[src/rtl/mem_port_arbiter.sv]
// Shares one memory port between instruction fetch (IF) and load/store (LS).
// One transaction in flight at a time; LS has priority, IF is protected from starvation.
module mem_port_arbiter #(
   parameter int XLEN       = 32,
   parameter int LATENCY    = 1,
   parameter int STARVE_MAX = 4
) (
   input  logic            clk,
   input  logic            rst,
   input  logic            if_req,
   input  logic [XLEN-1:0] if_addr,
   input  logic            if_flush,
   output logic            if_gnt,
   output logic            if_rvalid,
   output logic [XLEN-1:0] if_rdata,
   input  logic            ls_req,
   input  logic            ls_we,
   input  logic [XLEN-1:0] ls_addr,
   input  logic [XLEN-1:0] ls_wdata,
   input  logic [3:0]      ls_be,
   output logic            ls_gnt,
   output logic            ls_rvalid,
   output logic [XLEN-1:0] ls_rdata,
   output logic            mem_req,
   output logic            mem_we,
   output logic [XLEN-1:0] mem_addr,
   output logic [XLEN-1:0] mem_wdata,
   output logic [3:0]      mem_be,
   input  logic [XLEN-1:0] mem_rdata
);

   localparam int CW = $clog2(LATENCY + 1);
   localparam int SW = $clog2(STARVE_MAX + 1);
   localparam logic [CW-1:0] CNT_LAST   = CW'(LATENCY);
   localparam logic [SW-1:0] STARVE_LIM = SW'(STARVE_MAX);

   typedef enum logic {IDLE, WAIT} state_t;

   state_t        state_q, state_d;
   logic [CW-1:0] cnt_q, cnt_d;
   logic [SW-1:0] starve_q, starve_d;
   logic          owner_if_q, owner_if_d;
   logic          drop_q, drop_d;
   logic          if_elig;
   logic          if_wins;
   logic          ls_wins;
   logic          if_deliver;

   always_ff @(posedge clk) begin
      if (rst) begin
         state_q    <= IDLE;
         cnt_q      <= '0;
         starve_q   <= '0;
         owner_if_q <= 1'b0;
         drop_q     <= 1'b0;
      end else begin
         state_q    <= state_d;
         cnt_q      <= cnt_d;
         starve_q   <= starve_d;
         owner_if_q <= owner_if_d;
         drop_q     <= drop_d;
      end
   end

   always_comb begin
      state_d    = state_q;
      cnt_d      = cnt_q;
      starve_d   = starve_q;
      owner_if_d = owner_if_q;
      drop_d     = drop_q;
      if_elig    = if_req & ~if_flush;
      if_wins    = 1'b0;
      ls_wins    = 1'b0;
      if_deliver = 1'b0;
      if_gnt     = 1'b0;
      if_rvalid  = 1'b0;
      if_rdata   = '0;
      ls_gnt     = 1'b0;
      ls_rvalid  = 1'b0;
      ls_rdata   = '0;
      mem_req    = 1'b0;
      mem_we     = 1'b0;
      mem_addr   = '0;
      mem_wdata  = '0;
      mem_be     = 4'h0;

      // Outputs are forced quiet while reset is held, even if requests are pending.
      if (!rst) begin
         case (state_q)
            IDLE: begin
               if (if_elig && (!ls_req || starve_q == STARVE_LIM)) begin
                  if_wins = 1'b1;
               end else if (ls_req) begin
                  ls_wins = 1'b1;
               end

               if (if_wins) begin
                  mem_req    = 1'b1;
                  mem_addr   = if_addr;
                  mem_be     = 4'hF;
                  starve_d   = '0;
                  owner_if_d = 1'b1;
               end else if (ls_wins) begin
                  mem_req    = 1'b1;
                  mem_we     = ls_we;
                  mem_addr   = ls_addr;
                  mem_wdata  = ls_wdata;
                  mem_be     = ls_be;
                  owner_if_d = 1'b0;
                  if (!if_req) begin
                     starve_d = '0;
                  end else if (starve_q != STARVE_LIM) begin
                     starve_d = starve_q + SW'(1);
                  end
               end else if (!if_req) begin
                  starve_d = '0;
               end

               if_gnt = if_wins;
               ls_gnt = ls_wins;
               if (if_wins || ls_wins) begin
                  state_d = WAIT;
                  cnt_d   = CW'(1);
                  drop_d  = 1'b0;
               end
            end

            WAIT: begin
               if (owner_if_q && if_flush) begin
                  drop_d = 1'b1;
               end
               // A flush arriving in the completion cycle still kills the fetch data.
               if (cnt_q == CNT_LAST) begin
                  if (owner_if_q) begin
                     if_deliver = ~drop_q & ~if_flush;
                     if_rvalid  = if_deliver;
                     if_rdata   = if_deliver ? mem_rdata : '0;
                  end else begin
                     ls_rvalid = 1'b1;
                     ls_rdata  = mem_rdata;
                  end
                  state_d = IDLE;
                  cnt_d   = '0;
                  drop_d  = 1'b0;
               end else begin
                  cnt_d = cnt_q + CW'(1);
               end
            end

            default: begin
               state_d = IDLE;
            end
         endcase
      end
   end

endmodule

[config.mk]
export PLATFORM = asap7
export DESIGN_NAME = mem_port_arbiter
export DESIGN_NICKNAME = d
export VERILOG_FILES = /design/src/rtl/mem_port_arbiter.sv
export SDC_FILE = /design/constraint.sdc
export NUM_CORES = 1
export LEC_CHECK = 0
export ABC_CLOCK_PERIOD_IN_PS = 710
export BUFFER_PORTS_ARGS = -buffer_cell BUFx2_ASAP7_75t_R
export CELL_PAD_IN_SITES_DETAIL_PLACEMENT = 1
export CELL_PAD_IN_SITES_GLOBAL_PLACEMENT = 1
export CORE_MARGIN = 1.2
export CORE_UTILIZATION = 25
export CORNER = WC
export DETAILED_ROUTE_END_ITERATION = 12
export GPL_TIMING_DRIVEN = 0
export PLACE_DENSITY = 0.94
export SYNTH_ARGS = -nofsm -noshare
export SYNTH_HDL_FRONTEND = slang
export SYNTH_SLANG_ARGS = --single-unit
[constraint.sdc]
# times in ps, capacitances in fF
create_clock -name clk -period 710 [get_ports clk]
set_input_delay 0 -clock clk [delete_from_list [all_inputs] [get_ports clk]]
set_output_delay 0 -clock clk [all_outputs]
set_load 3 [all_outputs]
After elaboration in Yosys (flattened, before gate mapping):

Index checks and enable logic that the tools add are counted.

* register bits after elaboration: 7
* input bits: 138
* output and inout bits: 138
* word-level logic and storage cells: 92

* add/sub/neg operators: 2
* equality and inequality tests: 6
* multiplexer cells: 65
* bitwise logic cells: 5
* reduce and logical (&&, ||, !) cells: 9

Operators by type and width (number)
* 32-bit two-way mux: 17
* 1-bit two-way mux: 36
* 4-bit two-way mux: 4
* 3-bit two-way mux: 5
* 3-bit by 1-bit inequality test with 1-bit output, second input constant: 3
* 1-bit one-hot mux with 2 select lines: 3
* 2-bit AND reduction: 2
* 3-bit by 1-bit adder with 3-bit output, second input constant: 1
* 3-bit == test, second input constant: 1
* 3-bit inequality test, second input constant: 1
* 1-bit NOT: 3
* 3-bit AND reduction: 1
* 1-bit bitwise AND: 2
* 1-bit logical AND: 2
* 1-bit logical OR: 2
* 2-bit inequality test, second input constant: 1
* 2-bit nonzero test: 1
* 1-bit adder, second input constant: 1
* 1-bit logical NOT: 1

Logic depth before layout (Yosys ltp):

Gate-level depths: netlist (run 1).

* word-level depth: 10
* mapped depth: 6
* gate-level depth less buffers: 4

Worst setup path after synthesis (run 1):

No wires, ideal clock.

* path type: register -> output
* from: register state_q
* to: output port if_rdata[22]
* arrival time: 333.9 ps
* slack: 376.1 ps
* stages on the path, launching flop included: 7
* buffers on the path: 2
* path through: DFFHQNx1 > BUFx12f > INVx5 > AND3x4 > AND4x2 > BUFx12f > AND2x4

* word-level cells in the longest chain between the ends: 2

RTL lines
* start: declaration: line 39 `state_t state_q, state_d;`
* start signal: assignment: line 57 `state_q <= state_d;`
* 32-bit two-way mux: line 89 `case (state_q)`
* 32-bit two-way mux: line 88 `if (!rst) begin`
* end: declaration: line 15 `output logic [XLEN-1:0] if_rdata,`

Every way passes these cells.

Worst setup path after layout (run 1):

* from: register starve_q[0]
* to: output port mem_wdata[14]

* word-level cells in the longest chain between the ends: 10
* elaborated cells on any way between the ends: 13
* classes of those cells: 1 x eq/ne; 10 x mux; 2 x reduce/logical

RTL lines
* start: declaration: line 41 `logic [SW-1:0] starve_q, starve_d;`
* start signal: assignment: line 59 `starve_q <= starve_d;`
* 3-bit == test (*): line 91 `if (if_elig && (!ls_req || starve_q == STARVE_LIM)) begin`
* 1-bit logical OR (*): line 91
* 1-bit logical AND (*): line 91
* 1-bit two-way mux: line 91
* 1-bit two-way mux: line 89
* 1-bit two-way mux: line 88
* 32-bit two-way mux: line 103 `end else if (ls_wins) begin`
* 32-bit two-way mux (*): line 97 `if (if_wins) begin`
* 32-bit two-way mux (*): line 89
* 32-bit two-way mux (*): line 88
* end: declaration: line 27 `output logic [XLEN-1:0] mem_wdata,`

Every way passes the cells marked *; elsewhere a longest branch is shown, timed or not. The select of a mux whose other input is x is not followed.

==> results.md, run 1 <==
Synthesis:
- The proportion of netlist area held by the largest area contributor is 0.187.
- For this run, the number of Yosys warnings is 1.
- The cell area after technology mapping is 30.9 sq um.
- In this run the mean area of a mapped cell was 0.102 sq um.
- Synthesis instantiated 31 different standard cells from the library.
- The cell type contributing the most total cell area after synthesis is AND3x1.
- The number of synthesized register bits is 7.
- Of the synthesized area, sequential elements account for 0.0660.
- The post-synthesis net count is 440.
- By area the synthesized netlist is led by AND3x1 19%, AND2x4 14%, AND2x2 13%.
- The number of standard cells after synthesis is 302.

Routing:
- The overall via count from detail_route is 4208.
- The detailed-route vias per instance is 6.36.
- The detail-routed net length per standard cell is 2.35 um.
- In this run the remaining antenna-violating nets after routing total 0.
- The remaining design rule violation count is 0.
- The post-detailed-routing wire length is 1.55 mm.
- The total iterations of the first detailed-routing run is 3.
- The first-iteration detailed-routing DRC count is 82.

CTS:
- After clock tree synthesis, the repair step resized 0 gates.
- The depth of the CTS H-tree is 1.
- The clock tree from TritonCTS is built.
- The hold buffer count at cts is 2.
- After clock tree synthesis, the clock-pin slew on the worst setup and hold paths is 20 ps.
- The clock passes through at most 2 buffers.
- In this run the post-CTS setup repair buffer count came out at 0.
- In this run the clock root is driven by a BUFx4.
- The number of buffers created by CTS is 3.
- The count of clock tree sinks is 7.
- The later pin in the worst-skew pair is clocked with a latency of 66 ps.

Timing:
- The setup violation total in the final timing report is 0.
- The final worst hold slack is 0.944 ps.
- On the final layout, the worst clock skew is 1.97 ps.
- The minimum period implied by the final worst setup slack is 467 ps.
- Setup repair after global routing left no endpoint under its margin.
- The final critical-path share of the clock period is 0.657.
- For the pin with the worst max-slew slack, the measured transition is 94.8 ps.
- The final hold violation count is 0.
- Headroom to the max-slew limit came out at 0.704.
- The count of final max-slew check failures came to 0.
- Timing would allow up to 2.14 GHz.
- The final-layout setup total negative slack is 0 ps.

Global route:
- The via count of the first global-routing pass is 4267.
- For this run, global-route usage on M4 was measured as 0.0363.
- The layer with the highest usage is M2.
- The fraction of M2 tracks used by global routing is 0.189.
- The first global-routing pass estimated 2.25 mm of wire.
- After global routing the overflow that remains totals 0.
- In the global route stage, M3 resource usage came out at 0.186.
- In the global route stage, overall resource usage came out at 0.0954.
- Entering global routing, the biggest net connects 11 pins.

Critical path:
- The endpoint class of the critical path is a primary output.
- The maximum fanout encountered on the critical timing path is 10.
- Together, buffers and inverters on the worst path number 3.
- The class of the most critical setup path is register to primary output.
- The element type at the critical path start is a register.
- The slowest stage of the critical path is the DFFHQNx1 cell.
- At the worst endpoint, the required time is 710 ps.
- Broken down by cell family, the worst path's largest delay share belongs to simple AND/OR/NAND/NOR gates.
- On the worst path, the slowest cell contributes a delay of 112 ps.
- The data arrival time at the worst-slack endpoint is 467 ps.
- Traced cell by cell, the critical path runs through INVx1 > OR5x1 > AND3x2 > BUFx2 > AND2x2 > BUFx2.
- The dominant cell type by count on the critical path is BUFx2.

Hold path:
- The path class of the tightest hold or removal check is input pin to register.

Place:
- Routability-driven placement finished with a final weighted congestion of 0.560.
- The quantity of I/O buffers inserted on ports is 274.
- The HPWL after detailed placement is 1.39 mm.

Finish:
- The multi-input gate area in the final layout is 24.6 sq um.
- The sequential cells in the finished layout cover a total of 2.04 sq um.
- From synthesis to final layout, the design area changed by 73.8%.
- The proportion of layout cells with a drive suffix above 1 is 0.716.
- In the final design database the tool counted 721 nets.
- The top cell types in the final layout, fill and taps aside, are 307 x BUFx2, 66 x AND3x1, 46 x AND2x2, 34 x AO21x1, 33 x AND4x1.
- After filler insertion, the fill cell instance count of the layout stands at 975.
- The total inserted antenna cells is 0.
- The library cell used most frequently in the layout, excluding fill and tap cells, is BUFx2.

Pwr:
- Summing internal, switching and leakage power gives 65.9 uW.
- The power per standard cell area is 1230 nW/um^2.
- Across the VDD grid, the largest voltage drop is 0.497 mV.
- The static leakage is 968 nW.

Floorplanning:
- The initial cell density of the core is 0.259.
- The chip width is 13.5 um.
- The number of standard-cell rows in the floorplan is 40.
- For this design the top-level I/O count stands at 276.
- The core region is 120 sq um.
- The floorplan die area is 183 sq um.
- The floorplan step set the die height to 13.5 um.

Run status:
- The flow ran to the end, and the final reports show no timing, DRC or antenna violations.

Job:
- The number of max-capacitance violations reported is 0.
==> stage by stage <==
step	worst slack [ps]	instance area, sq um	cells	util
2_1_floorplan	376	30.9	302	-
3_3_place_gp	327	53.2	656	0.445
3_5_place_dp	322	53.2	656	0.445
4_1_cts	245	53.8	662	0.450
5_1_grt	229	53.8	662	0.450
6_report	243	53.8	662	0.450
==> per-layer routing <==
metal	routed length [um]	vias up
M5	178	0
M4	187	172
M1	-	1624
M2	505	2058
M7	0	-
M6	0	0
M3	682	354
==> worst register-to-register path, delay by kind of cell (launching register included) <==
kind	cells	stage delay, ps
buffers and inverters	2	67
AOI/OAI and AO/OA	2	93
and+or+nand+nor	1	59
DFF	1	112
==> cells by family (layout without fill, tap and decap cells) <==
group,after synthesis,after routing,synth area share
buffers and inverters,50,330,0.139
flip-flops,7,7,0.0660
XOR/XNOR,1,1,0.00518
AND/OR/NAND/NOR,190,190,0.614
AO/OA/AOI/OAI,54,54,0.176
==> path summary, 6_finish.rpt <==
check / start / endpoint / slack, ps / cells after the start
worst min register to register: drop_q$_SDFFE_PP0P_ / drop_q$_SDFFE_PP0P_ / 109 / 2
worst max register to register: starve_q[0]$_SDFFE_PP0P_ / starve_q[1]$_SDFFE_PP0P_ / 377 / 5
worst max-delay path: starve_q[0]$_SDFFE_PP0P_ / mem_wdata[14] / 243 / 6
worst min-delay path: if_flush / state_q$_SDFF_PP0_ / 0.9 / 3
==> synth_stat cells, drive strengths merged <==
cell type / number
OR5: 1
OR2: 2
AO21: 34
AOI211: 1
DFFHQN: 7
OR4: 1
OA21: 9
AND2: 75
AOI221: 1
BUF: 40
XNOR2: 1
AND3: 68
INV: 10
OA211: 3
AO31: 1
NAND2: 4
NOR2: 3
OR3: 2
AOI21: 1
OAI21: 1
AND4: 34
AO22: 1
AO32: 2
==> where the power goes <==
group / internal [mW] / total, mW / switching (mW)
Combinational: 0.0221 / 0.0451 / 0.0220
Sequential: 0.00972 / 0.0101 / 0.000405
Clock: 0.00696 / 0.0107 / 0.00370
Total: 0.0388 / 0.0659 / 0.0261
==> sequential cells by signal, summed over array words and instances, names as in the netlist <==
name        count
cnt_q           1
drop_q          1
owner_if_q      1
starve_q        3
state_q         1
==> cell type report <==
class                   instances  share of cell area
repair buffers                276               0.374
inverters                      10             0.00976
well taps                      80              0.0434
multi-input cells             245               0.458
flip-flops and latches          7              0.0380
clock buffers                   4             0.00705
plain buffers                  40              0.0700
No activity file was read; power rests on OpenSTA's default activity.
==> run 2, diff against run 1 <==
==> config.mk (replaced) <==
export PLATFORM = asap7
export DESIGN_NAME = mem_port_arbiter
export DESIGN_NICKNAME = d
export VERILOG_FILES = /design/src/rtl/mem_port_arbiter.sv
export SDC_FILE = /design/constraint.sdc
export NUM_CORES = 1
export LEC_CHECK = 0
export ABC_AREA = 1
export ABC_CLOCK_PERIOD_IN_PS = 380
export BUFFER_PORTS_ARGS = -buffer_cell BUFx2_ASAP7_75t_R
export CELL_PAD_IN_SITES_DETAIL_PLACEMENT = 1
export CELL_PAD_IN_SITES_GLOBAL_PLACEMENT = 1
export CORE_MARGIN = 1.2
export CORE_UTILIZATION = 18
export CORNER = WC
export DETAILED_ROUTE_END_ITERATION = 12
export GPL_TIMING_DRIVEN = 0
export PLACE_DENSITY = 0.84
export SYNTH_ARGS = -nofsm -noshare
export SYNTH_HDL_FRONTEND = slang
export SYNTH_SLANG_ARGS = --single-unit
==> constraint.sdc (replaced) <==
# times in ps, capacitances in fF
create_clock -name clk -period 380 [get_ports clk]
set_input_delay 0 -clock clk [delete_from_list [all_inputs] [get_ports clk]]
set_output_delay 0 -clock clk [all_outputs]
set_load 3 [all_outputs]
==> run 2 against run 1 <==
The run now ends with negative setup slack unresolved; final area up 15%; power up 140%; register-to-register slack worse by 350 ps; critical path depth up 3; clock skew down 0.26 ps; setup slack worse by 280 ps; first-iteration DRC count down 48%; worst hold slack better by 14 ps; synthesized area down 16%; via count down 6.8%; global-route usage down 1.4 points; highest routed layer unchanged.
==> results.md, run 2 <==
CTS:
- The clock insertion delay at the later pin of the skew report is 66 ps.
- Clock-pin slew was measured on the worst setup and hold paths at 20 ps.
- The number of buffers created by CTS is 3.
- The count of clock tree sinks is 7.
- The buffer depth of the longest clock path is 2.
- The CTS root buffer is BUFx4.
- The depth of the CTS H-tree is 1.
- TritonCTS built the clock tree.

Critical path:
- Data on the critical path is required at its endpoint by 380 ps.
- The beginning of the worst register-to-register path is starve_q[1]$_SDFFE_PP0P_.
- The timing startpoint of the critical path is starve_q[1]$_SDFFE_PP0P_.
- STA classifies the critical path startpoint as a register.
- The reg-to-reg setup timing slack is 25 ps.
- For the worst setup path, the data arrival time is 419 ps.
- STA classifies the critical path endpoint as a primary output.
- The maximum fanout encountered on the critical timing path is 5.
- The endpoint of the worst register-to-register path is starve_q[0]$_SDFFE_PP0P_.
- Counting cells, the worst reg-to-reg path comes to 9.
- The class of the most critical setup path is register to primary output.
- The timing endpoint of the critical path is mem_addr[6].

Hold path:
- In this run the worst hold path is classified as input pin to register.

Floorplanning:
- The number of top-level design ports is 276.
- The floorplan die area is 207 sq um.
- The initial cell density of the core is 0.187.
- The floorplan has 43 rows.
- The vertical extent of the die is 14.4 um.
- The die is 14.4 um wide.
- The region available for standard cell placement spans 139 sq um.

Timing:
- For the final routed database, the setup TNS stands at -2522 ps.
- The final worst hold slack is 14.5 ps.
- The slew at the pin closest to its max-slew limit is 98.1 ps.
- The clock arrives with 1.71 ps of skew.
- The count of final max-slew check failures is 0.
- Setup repair after global routing could not meet its margin everywhere.
- Static timing analysis puts the maximum clock frequency at 2.38 GHz.
- The final hold violation count is 0.
- The final critical-path share of the clock period is 1.10.
- The setup violation total in the final timing report is 110.
- The remaining max-slew budget at the tightest pin is 0.693.
- The minimum period implied by the final worst setup slack is 419 ps.
- After layout, the worst setup slack is -39.4 ps.

Synthesis:
- For this run, the number of Yosys warnings is 1.
- For this run, the leading register cell type out of synthesis is DFFHQNx1.
- The cell area after technology mapping is 25.9 sq um.
- Counting flops and latches in the post-synthesis netlist gives 7.
- The cell type contributing the most total cell area after synthesis is AND2x2.
- The most numerous cell in the Yosys netlist is INVx1.
- The number of nets in the synthesized netlist is 422.
- Sorting the synthesized cells by area gives the leading types as AND2x2 23%, OAI22x1 18%, INVx1 13%.
- The fraction of synthesis flops using an asynchronous set or reset pin is 0.
- For this run, the register share of the synthesized area comes to 0.0787.
- Synthesis produced 284 cells.
- Ranked by instance count, the synthesized netlist is headed by 77 x INVx1, 69 x AND2x2, 35 x AND3x1.
- Counting distinct cell types in the post-synthesis netlist gives 21.
- The synthesized area per cell is 0.0913 sq um.
- The share of synthesized area in the top cell type comes to 0.233.

Finish:
- Leaving out fill and tap cells, the most frequent cell in the layout is BUFx2.
- Of the cells placed in the final design, the portion with a size suffix greater than 1 is 0.703.
- Compared with the post-synthesis result, the final layout area differs by 138%.
- After the last flow step, the layout net total stands at 739.
- Measured on the finished design, the core utilization comes to 0.446.
- The multi-input gate area in the final layout is 20.5 sq um.
- The total inserted antenna cells is 0.
- The number of flip-flops under the largest register name is 3.
- The register with the highest flop count is starve_q.
- In the layout the commonest cells are 173 x BUFx2, 84 x BUFx3, 76 x INVx1, 63 x BUFx6f, 38 x AND2x4.
- The layout has 1023 filler cells.
- The footprint of the flip-flops and latches is 2.04 sq um.

Routing:
- In this run, the number of DRC markers left after iteration 0 of detailed routing was 43.
- The number of nets still failing antenna checks after routing is 0.
- The detail-routed net length per standard cell is 2.36 um.
- In the routed layout, each cell is associated on average with a via count of 5.72.
- The remaining design rule violation count is 0.
- Summed over all layers, the routed wires come to 1.62 mm.
- For this block, the via count after detailed routing is 3921.
- The first TritonRoute pass finished after 4 iterations.

Global route:
- Summed over all layers, the global routing overflow is 0.
- The via count of the first global-routing pass is 4128.
- The first-pass GRT wire length is 2.19 mm.
- In the global route stage, overall resource usage came out at 0.0813.
- The maximum number of pins on one net before global-route repair is 11.

Place:
- At the end of routability-driven placement, the weighted congestion stood at 0.558.
- The worst-case setup slack after placement is -20.9 ps.
- Once detailed placement completed, the half-perimeter wirelength came to 1.23 mm.
- The quantity of I/O buffers inserted on ports is 274.

Pwr:
- Power spread over the standard cell area amounts to 2530 nW/um^2.
- The static leakage is 1370 nW.
- The worst IR drop on VDD is 0.961 mV.

Job:
- The number of max-capacitance violations reported is 0.

Run status:
- The flow ran to the end, but the final reports show violations.
- The final reports fail on negative setup slack.
-- run 2: worst min-delay path by stage --
stage          startpoint                        to  slack (ps)  depth (start not counted)
2_1_floorplan  ls_addr[0]               mem_addr[0]          28                          2
3_3_place_gp          rst  starve_q[2]$_SDFFE_PP0P_          34                          2
3_5_place_dp          rst   owner_if_q$_SDFFE_PP0P_          34                          2
4_1_cts            if_req  starve_q[2]$_SDFFE_PP0P_          15                          5
5_1_grt            if_req  starve_q[1]$_SDFFE_PP0P_          15                          4
6_report              rst   owner_if_q$_SDFFE_PP0P_          15                          4
-- run 2: logic make-up after synthesis --
group,Yosys count,share of synthesized area
DFF,7,0.0787
and+or+nand+nor,126,0.444
AOI/OAI and AO/OA,49,0.251
buffers and inverters,102,0.226
-- run 2: timing repair --
item,CTS,global route
gates cloned,4,6
setup buffers,17,10
pin swaps,14,20
endpoints found under the setup margin,138,131
hold buffers,2,0
resized for setup,136,148
hold endpoints to repair,4,0
-- run 2: layout make-up --
type,instances,area share
plain buffers,21,0.0574
repair buffers,313,0.473
flip-flops and latches,7,0.0331
well taps,86,0.0406
inverters,80,0.0583
multi-input cells,175,0.332
clock buffers,4,0.00614
-- run 2: where the power goes --
| group | internal [mW] | leakage [nW] | switching, mW |
|---|---|---|---|
| sequential | 0.0192 | 18.7 | 0.000894 |
| clock | 0.0130 | 5.89 | 0.00697 |
| combinational | 0.0602 | 1350 | 0.0543 |
-- run 2: critical path, stage by stage (launching register included) --
cell      delay (ps)
DFFHQNx1          95
NAND2x2           36
NOR2x1            22
AOI21x1           24
BUFx6f            32
NAND2x2           19
BUFx6f            35
BUFx12f           29
OAI22x1           22
BUFx3             38
-- run 2: routing by layer --
layer  vias to the layer above  routed length (um)  track usage
M6                           0                   0            0
M2                        1911                 496        0.139
M7                           -                   0            0
M1                        1505                   -            -
M4                         184                 156       0.0387
M3                         321                 782        0.166
M5                           0                 182       0.0555
-- run 2: stage by stage --
stage | cell area (sq um) | instances | total power [mW]
after floorplan | 25.9 | 284 | 0.0721
after global placement | 48.4 | 644 | 0.110
after detailed placement | 48.4 | 644 | 0.112
after CTS | 55.4 | 671 | 0.142
after global routing | 61.7 | 686 | 0.162
final | 61.7 | 686 | 0.156
==> run 3, diff against run 2 <==
--- a/config.mk
+++ b/config.mk
@@ -16,6 +16,8 @@
 export DETAILED_ROUTE_END_ITERATION = 12
 export GPL_TIMING_DRIVEN = 0
 export PLACE_DENSITY = 0.84
+export REMOVE_ABC_BUFFERS = 1
+export SETUP_SLACK_MARGIN = 20.0
 export SYNTH_ARGS = -nofsm -noshare
 export SYNTH_HDL_FRONTEND = slang
 export SYNTH_SLANG_ARGS = --single-unit
==> run 3 against run 2 <==
Sequential share of layout area down 0.12 points; critical path depth is the same; the run still ends with negative setup slack unresolved; non-clock buffer count shrank 9; global-route usage is 0.81 points higher; setup slack got worse by 23 ps; flip-flop and latch count is the same; final area increased by 3.7%; sequential power barely moved; register-to-register slack better by 26 ps; die area did not move; clock skew grew 0.41 ps.
==> results.md, run 3 (synthesis results as in run 2) <==
Run status:
- The run finished, with violations left.
- The final reports fail on negative setup slack.

Timing:
- The final critical-path share of the clock period is 1.17.
- The minimum period implied by the final worst setup slack is 443 ps.
- The count of final max-slew check failures was 0.
- The setup violation total in the final timing report is 134.
- The final-layout setup total negative slack is -4434 ps.
- The slew at the pin closest to its max-slew limit is 111 ps.
- Across all setup checks in the final design, the least slack found is -62.7 ps.
- The setup clock skew after layout is 2.12 ps.
- The timing-limited maximum frequency is 2.26 GHz.
- The final worst hold slack is 3.06 ps.
- The final hold violation count was 0.
- The remaining max-slew budget at the tightest pin is 0.654.
- Setup repair after global routing could not meet its margin everywhere.

Critical path:
- The number of cells on the worst reg-to-reg path is 7.
- The startpoint identified for the worst register-to-register timing path is starve_q[1]$_SDFFE_PP0P_.
- The maximum fanout encountered on the critical timing path is 7.
- The endpoint class of the critical path is a primary output.
- Across all register-to-register paths, the minimum setup slack is 51 ps.
- The worst path required time is 380 ps.
- STA classifies the critical path startpoint as a register.
- In this run the worst setup path begins at starve_q[1]$_SDFFE_PP0P_.
- By startpoint and endpoint, the worst setup path is classified as register to primary output.
- The data arrival time at the worst-slack endpoint is 443 ps.

CTS:
- TritonCTS built the clock tree.
- Clock tree synthesis selected as its root buffer the cell BUFx4.
- CTS saw 7 sinks.
- CTS built an H-tree with a depth of 1.
- The clock insertion delay at the later pin of the skew report is 66 ps.
- The number of buffers created by CTS is 3.
- The CTS clock-pin slew for the worst setup and hold paths is 20 ps.
- The buffer depth of the longest clock path is 2.

Finish:
- The register with the highest flop count is starve_q.
- The total inserted antenna cells is 0.
- The non-filler instance count after layout is 685.
- Registers take 2.04 sq um.
- The multi-input gate area in the final layout is 23.1 sq um.
- With fillers left out, the area of the finished cells amounts to 64.0 sq um.
- The number of nets in the final layout is 738.
- The library cell used most frequently in the layout, excluding fill and tap cells, is BUFx2.
- The layout overhead on the synthesized area is 147%.
- The number of flip-flops under the largest register name is 3.
- Leaving out fill and tap cells, the most frequent cells in the layout are 181 x BUFx2, 91 x BUFx6f, 74 x INVx1, 53 x AND2x4, 46 x BUFx3.
- The layout filler cell count is 991.
- Of the cells placed in the final design, the portion with a size suffix greater than 1 is 0.708.

Global route:
- The overall fraction of global-route tracks in use is 0.0895.
- The maximum number of pins on one net before global-route repair is 20.
- The first global-routing pass estimated 2.36 mm of wire.
- Global routing finished with a remaining overflow of 0.
- The via count of the first global-routing pass is 4143.

Place:
- At the placement stage, the worst setup path has a slack of -159 ps.
- The placement-stage cell area is 47.9 sq um.
- The HPWL after detailed placement is 1.17 mm.
- Once placement completed, the tool counted placed cells totaling 633.
- The quantity of I/O buffers inserted on ports is 275.
- At the end of routability-driven placement, the weighted congestion stood at 0.562.

Floorplanning:
- The initial utilization of the core area, before any placement, comes to 0.187.
- The chip width is 14.4 um.
- In this run the standard cell core region covers 139 sq um.
- The die covers 207 sq um.
- The number of standard-cell rows in the floorplan is 43.
- The number of top-level design ports is 276.
- Measured along the y axis, the die boundary spans 14.4 um.

Routing:
- For this block, the initial DRC count from the detailed router was 47.
- The routed design has 1.68 mm of wire.
- Dividing the detail-routed via count by the number of cells gives 5.87.
- For this run, design rule violations remaining after detail routing come to 0.
- The number of nets still failing antenna checks after routing is 0.
- The total iterations of the first detailed-routing run is 2.
- The detail-routed net length per standard cell is 2.46 um.
- For this block, the via count after detailed routing is 4022.

Hold path:
- The instance count along the most critical hold path is 3.
- In this run the most critical hold path is launched from rst.
- The classification of the worst-slack hold path is input pin to register.

Pwr:
- The static leakage is 1400 nW.
- The worst IR drop on VDD is 1.06 mV.
- The power per standard cell area is 2620 nW/um^2.

Job:
- Across the run, the number of max-cap violations was 0.
==> run 3: cell count changes in the layout (fill, tap and decap cells not counted), sizes merged <==
cell	change
AND4	+2
AND5	+4
BUF	-9
NOR2	+2
==> run 3: worst paths after layout <==
| kind | endpoint |
|---|---|
| worst max-delay path | mem_addr[2] |
| worst min-delay path | owner_if_q$_SDFFE_PP0P_ |
| worst max register to register | starve_q[2]$_SDFFE_PP0P_ |
| worst min register to register | starve_q[2]$_SDFFE_PP0P_ |
==> run 3: worst max-delay path: stages, from the launching register on <==
cell and delay (ps):
DFFHQNx1 92, NAND2x2 35, NOR2x1 22, AOI21x1 30, BUFx6f 34, BUFx12f 23
NAND2x2 30, BUFx6f 47, OAI22x1 22, BUFx3 37
==> run 3: per-layer routing <==
metal | wire length (um) | vias to the layer above | share of wire | GRT usage
M7 | 0 | - | 0 | 0
M6 | 0 | 0 | 0 | 0
M5 | 150 | 0 | 0.089 | 0.0449
M4 | 223 | 125 | 0.13 | 0.0598
M3 | 747 | 346 | 0.44 | 0.173
M2 | 561 | 2024 | 0.33 | 0.162
M1 | - | 1527 | - | -
==> run 3: layout make-up <==
type | instances | share of cell area
sequential | 7 | 0.0319
inverter | 80 | 0.0567
tap | 86 | 0.0392
clock buffer | 4 | 0.00592
multi-input combinational | 183 | 0.361
timing repair buffer | 325 | 0.505
==> run 3: power breakdown <==
group	internal [mW]	leakage (nW)	switching, mW
registers	0.0192	18.7	0.00111
clock network	0.0130	5.89	0.00649
logic	0.0661	1380	0.0608
total	0.0982	1400	0.0684
==> run 3: per-stage QoR <==
step                power [mW]  utilization
finish                   0.168        0.462
detailed placement       0.110        0.345
floorplan               0.0677            -
CTS                      0.153        0.417
global placement         0.107        0.333
global route             0.175        0.462
==> run 3: what timing repair did <==
action	CTS	global route
pin swaps	60	74
hold endpoints to repair	4	0
endpoints found under the setup margin	139	138
gates resized for setup	189	111
setup buffers	25	9
cloned	11	2
hold buffers	1	0
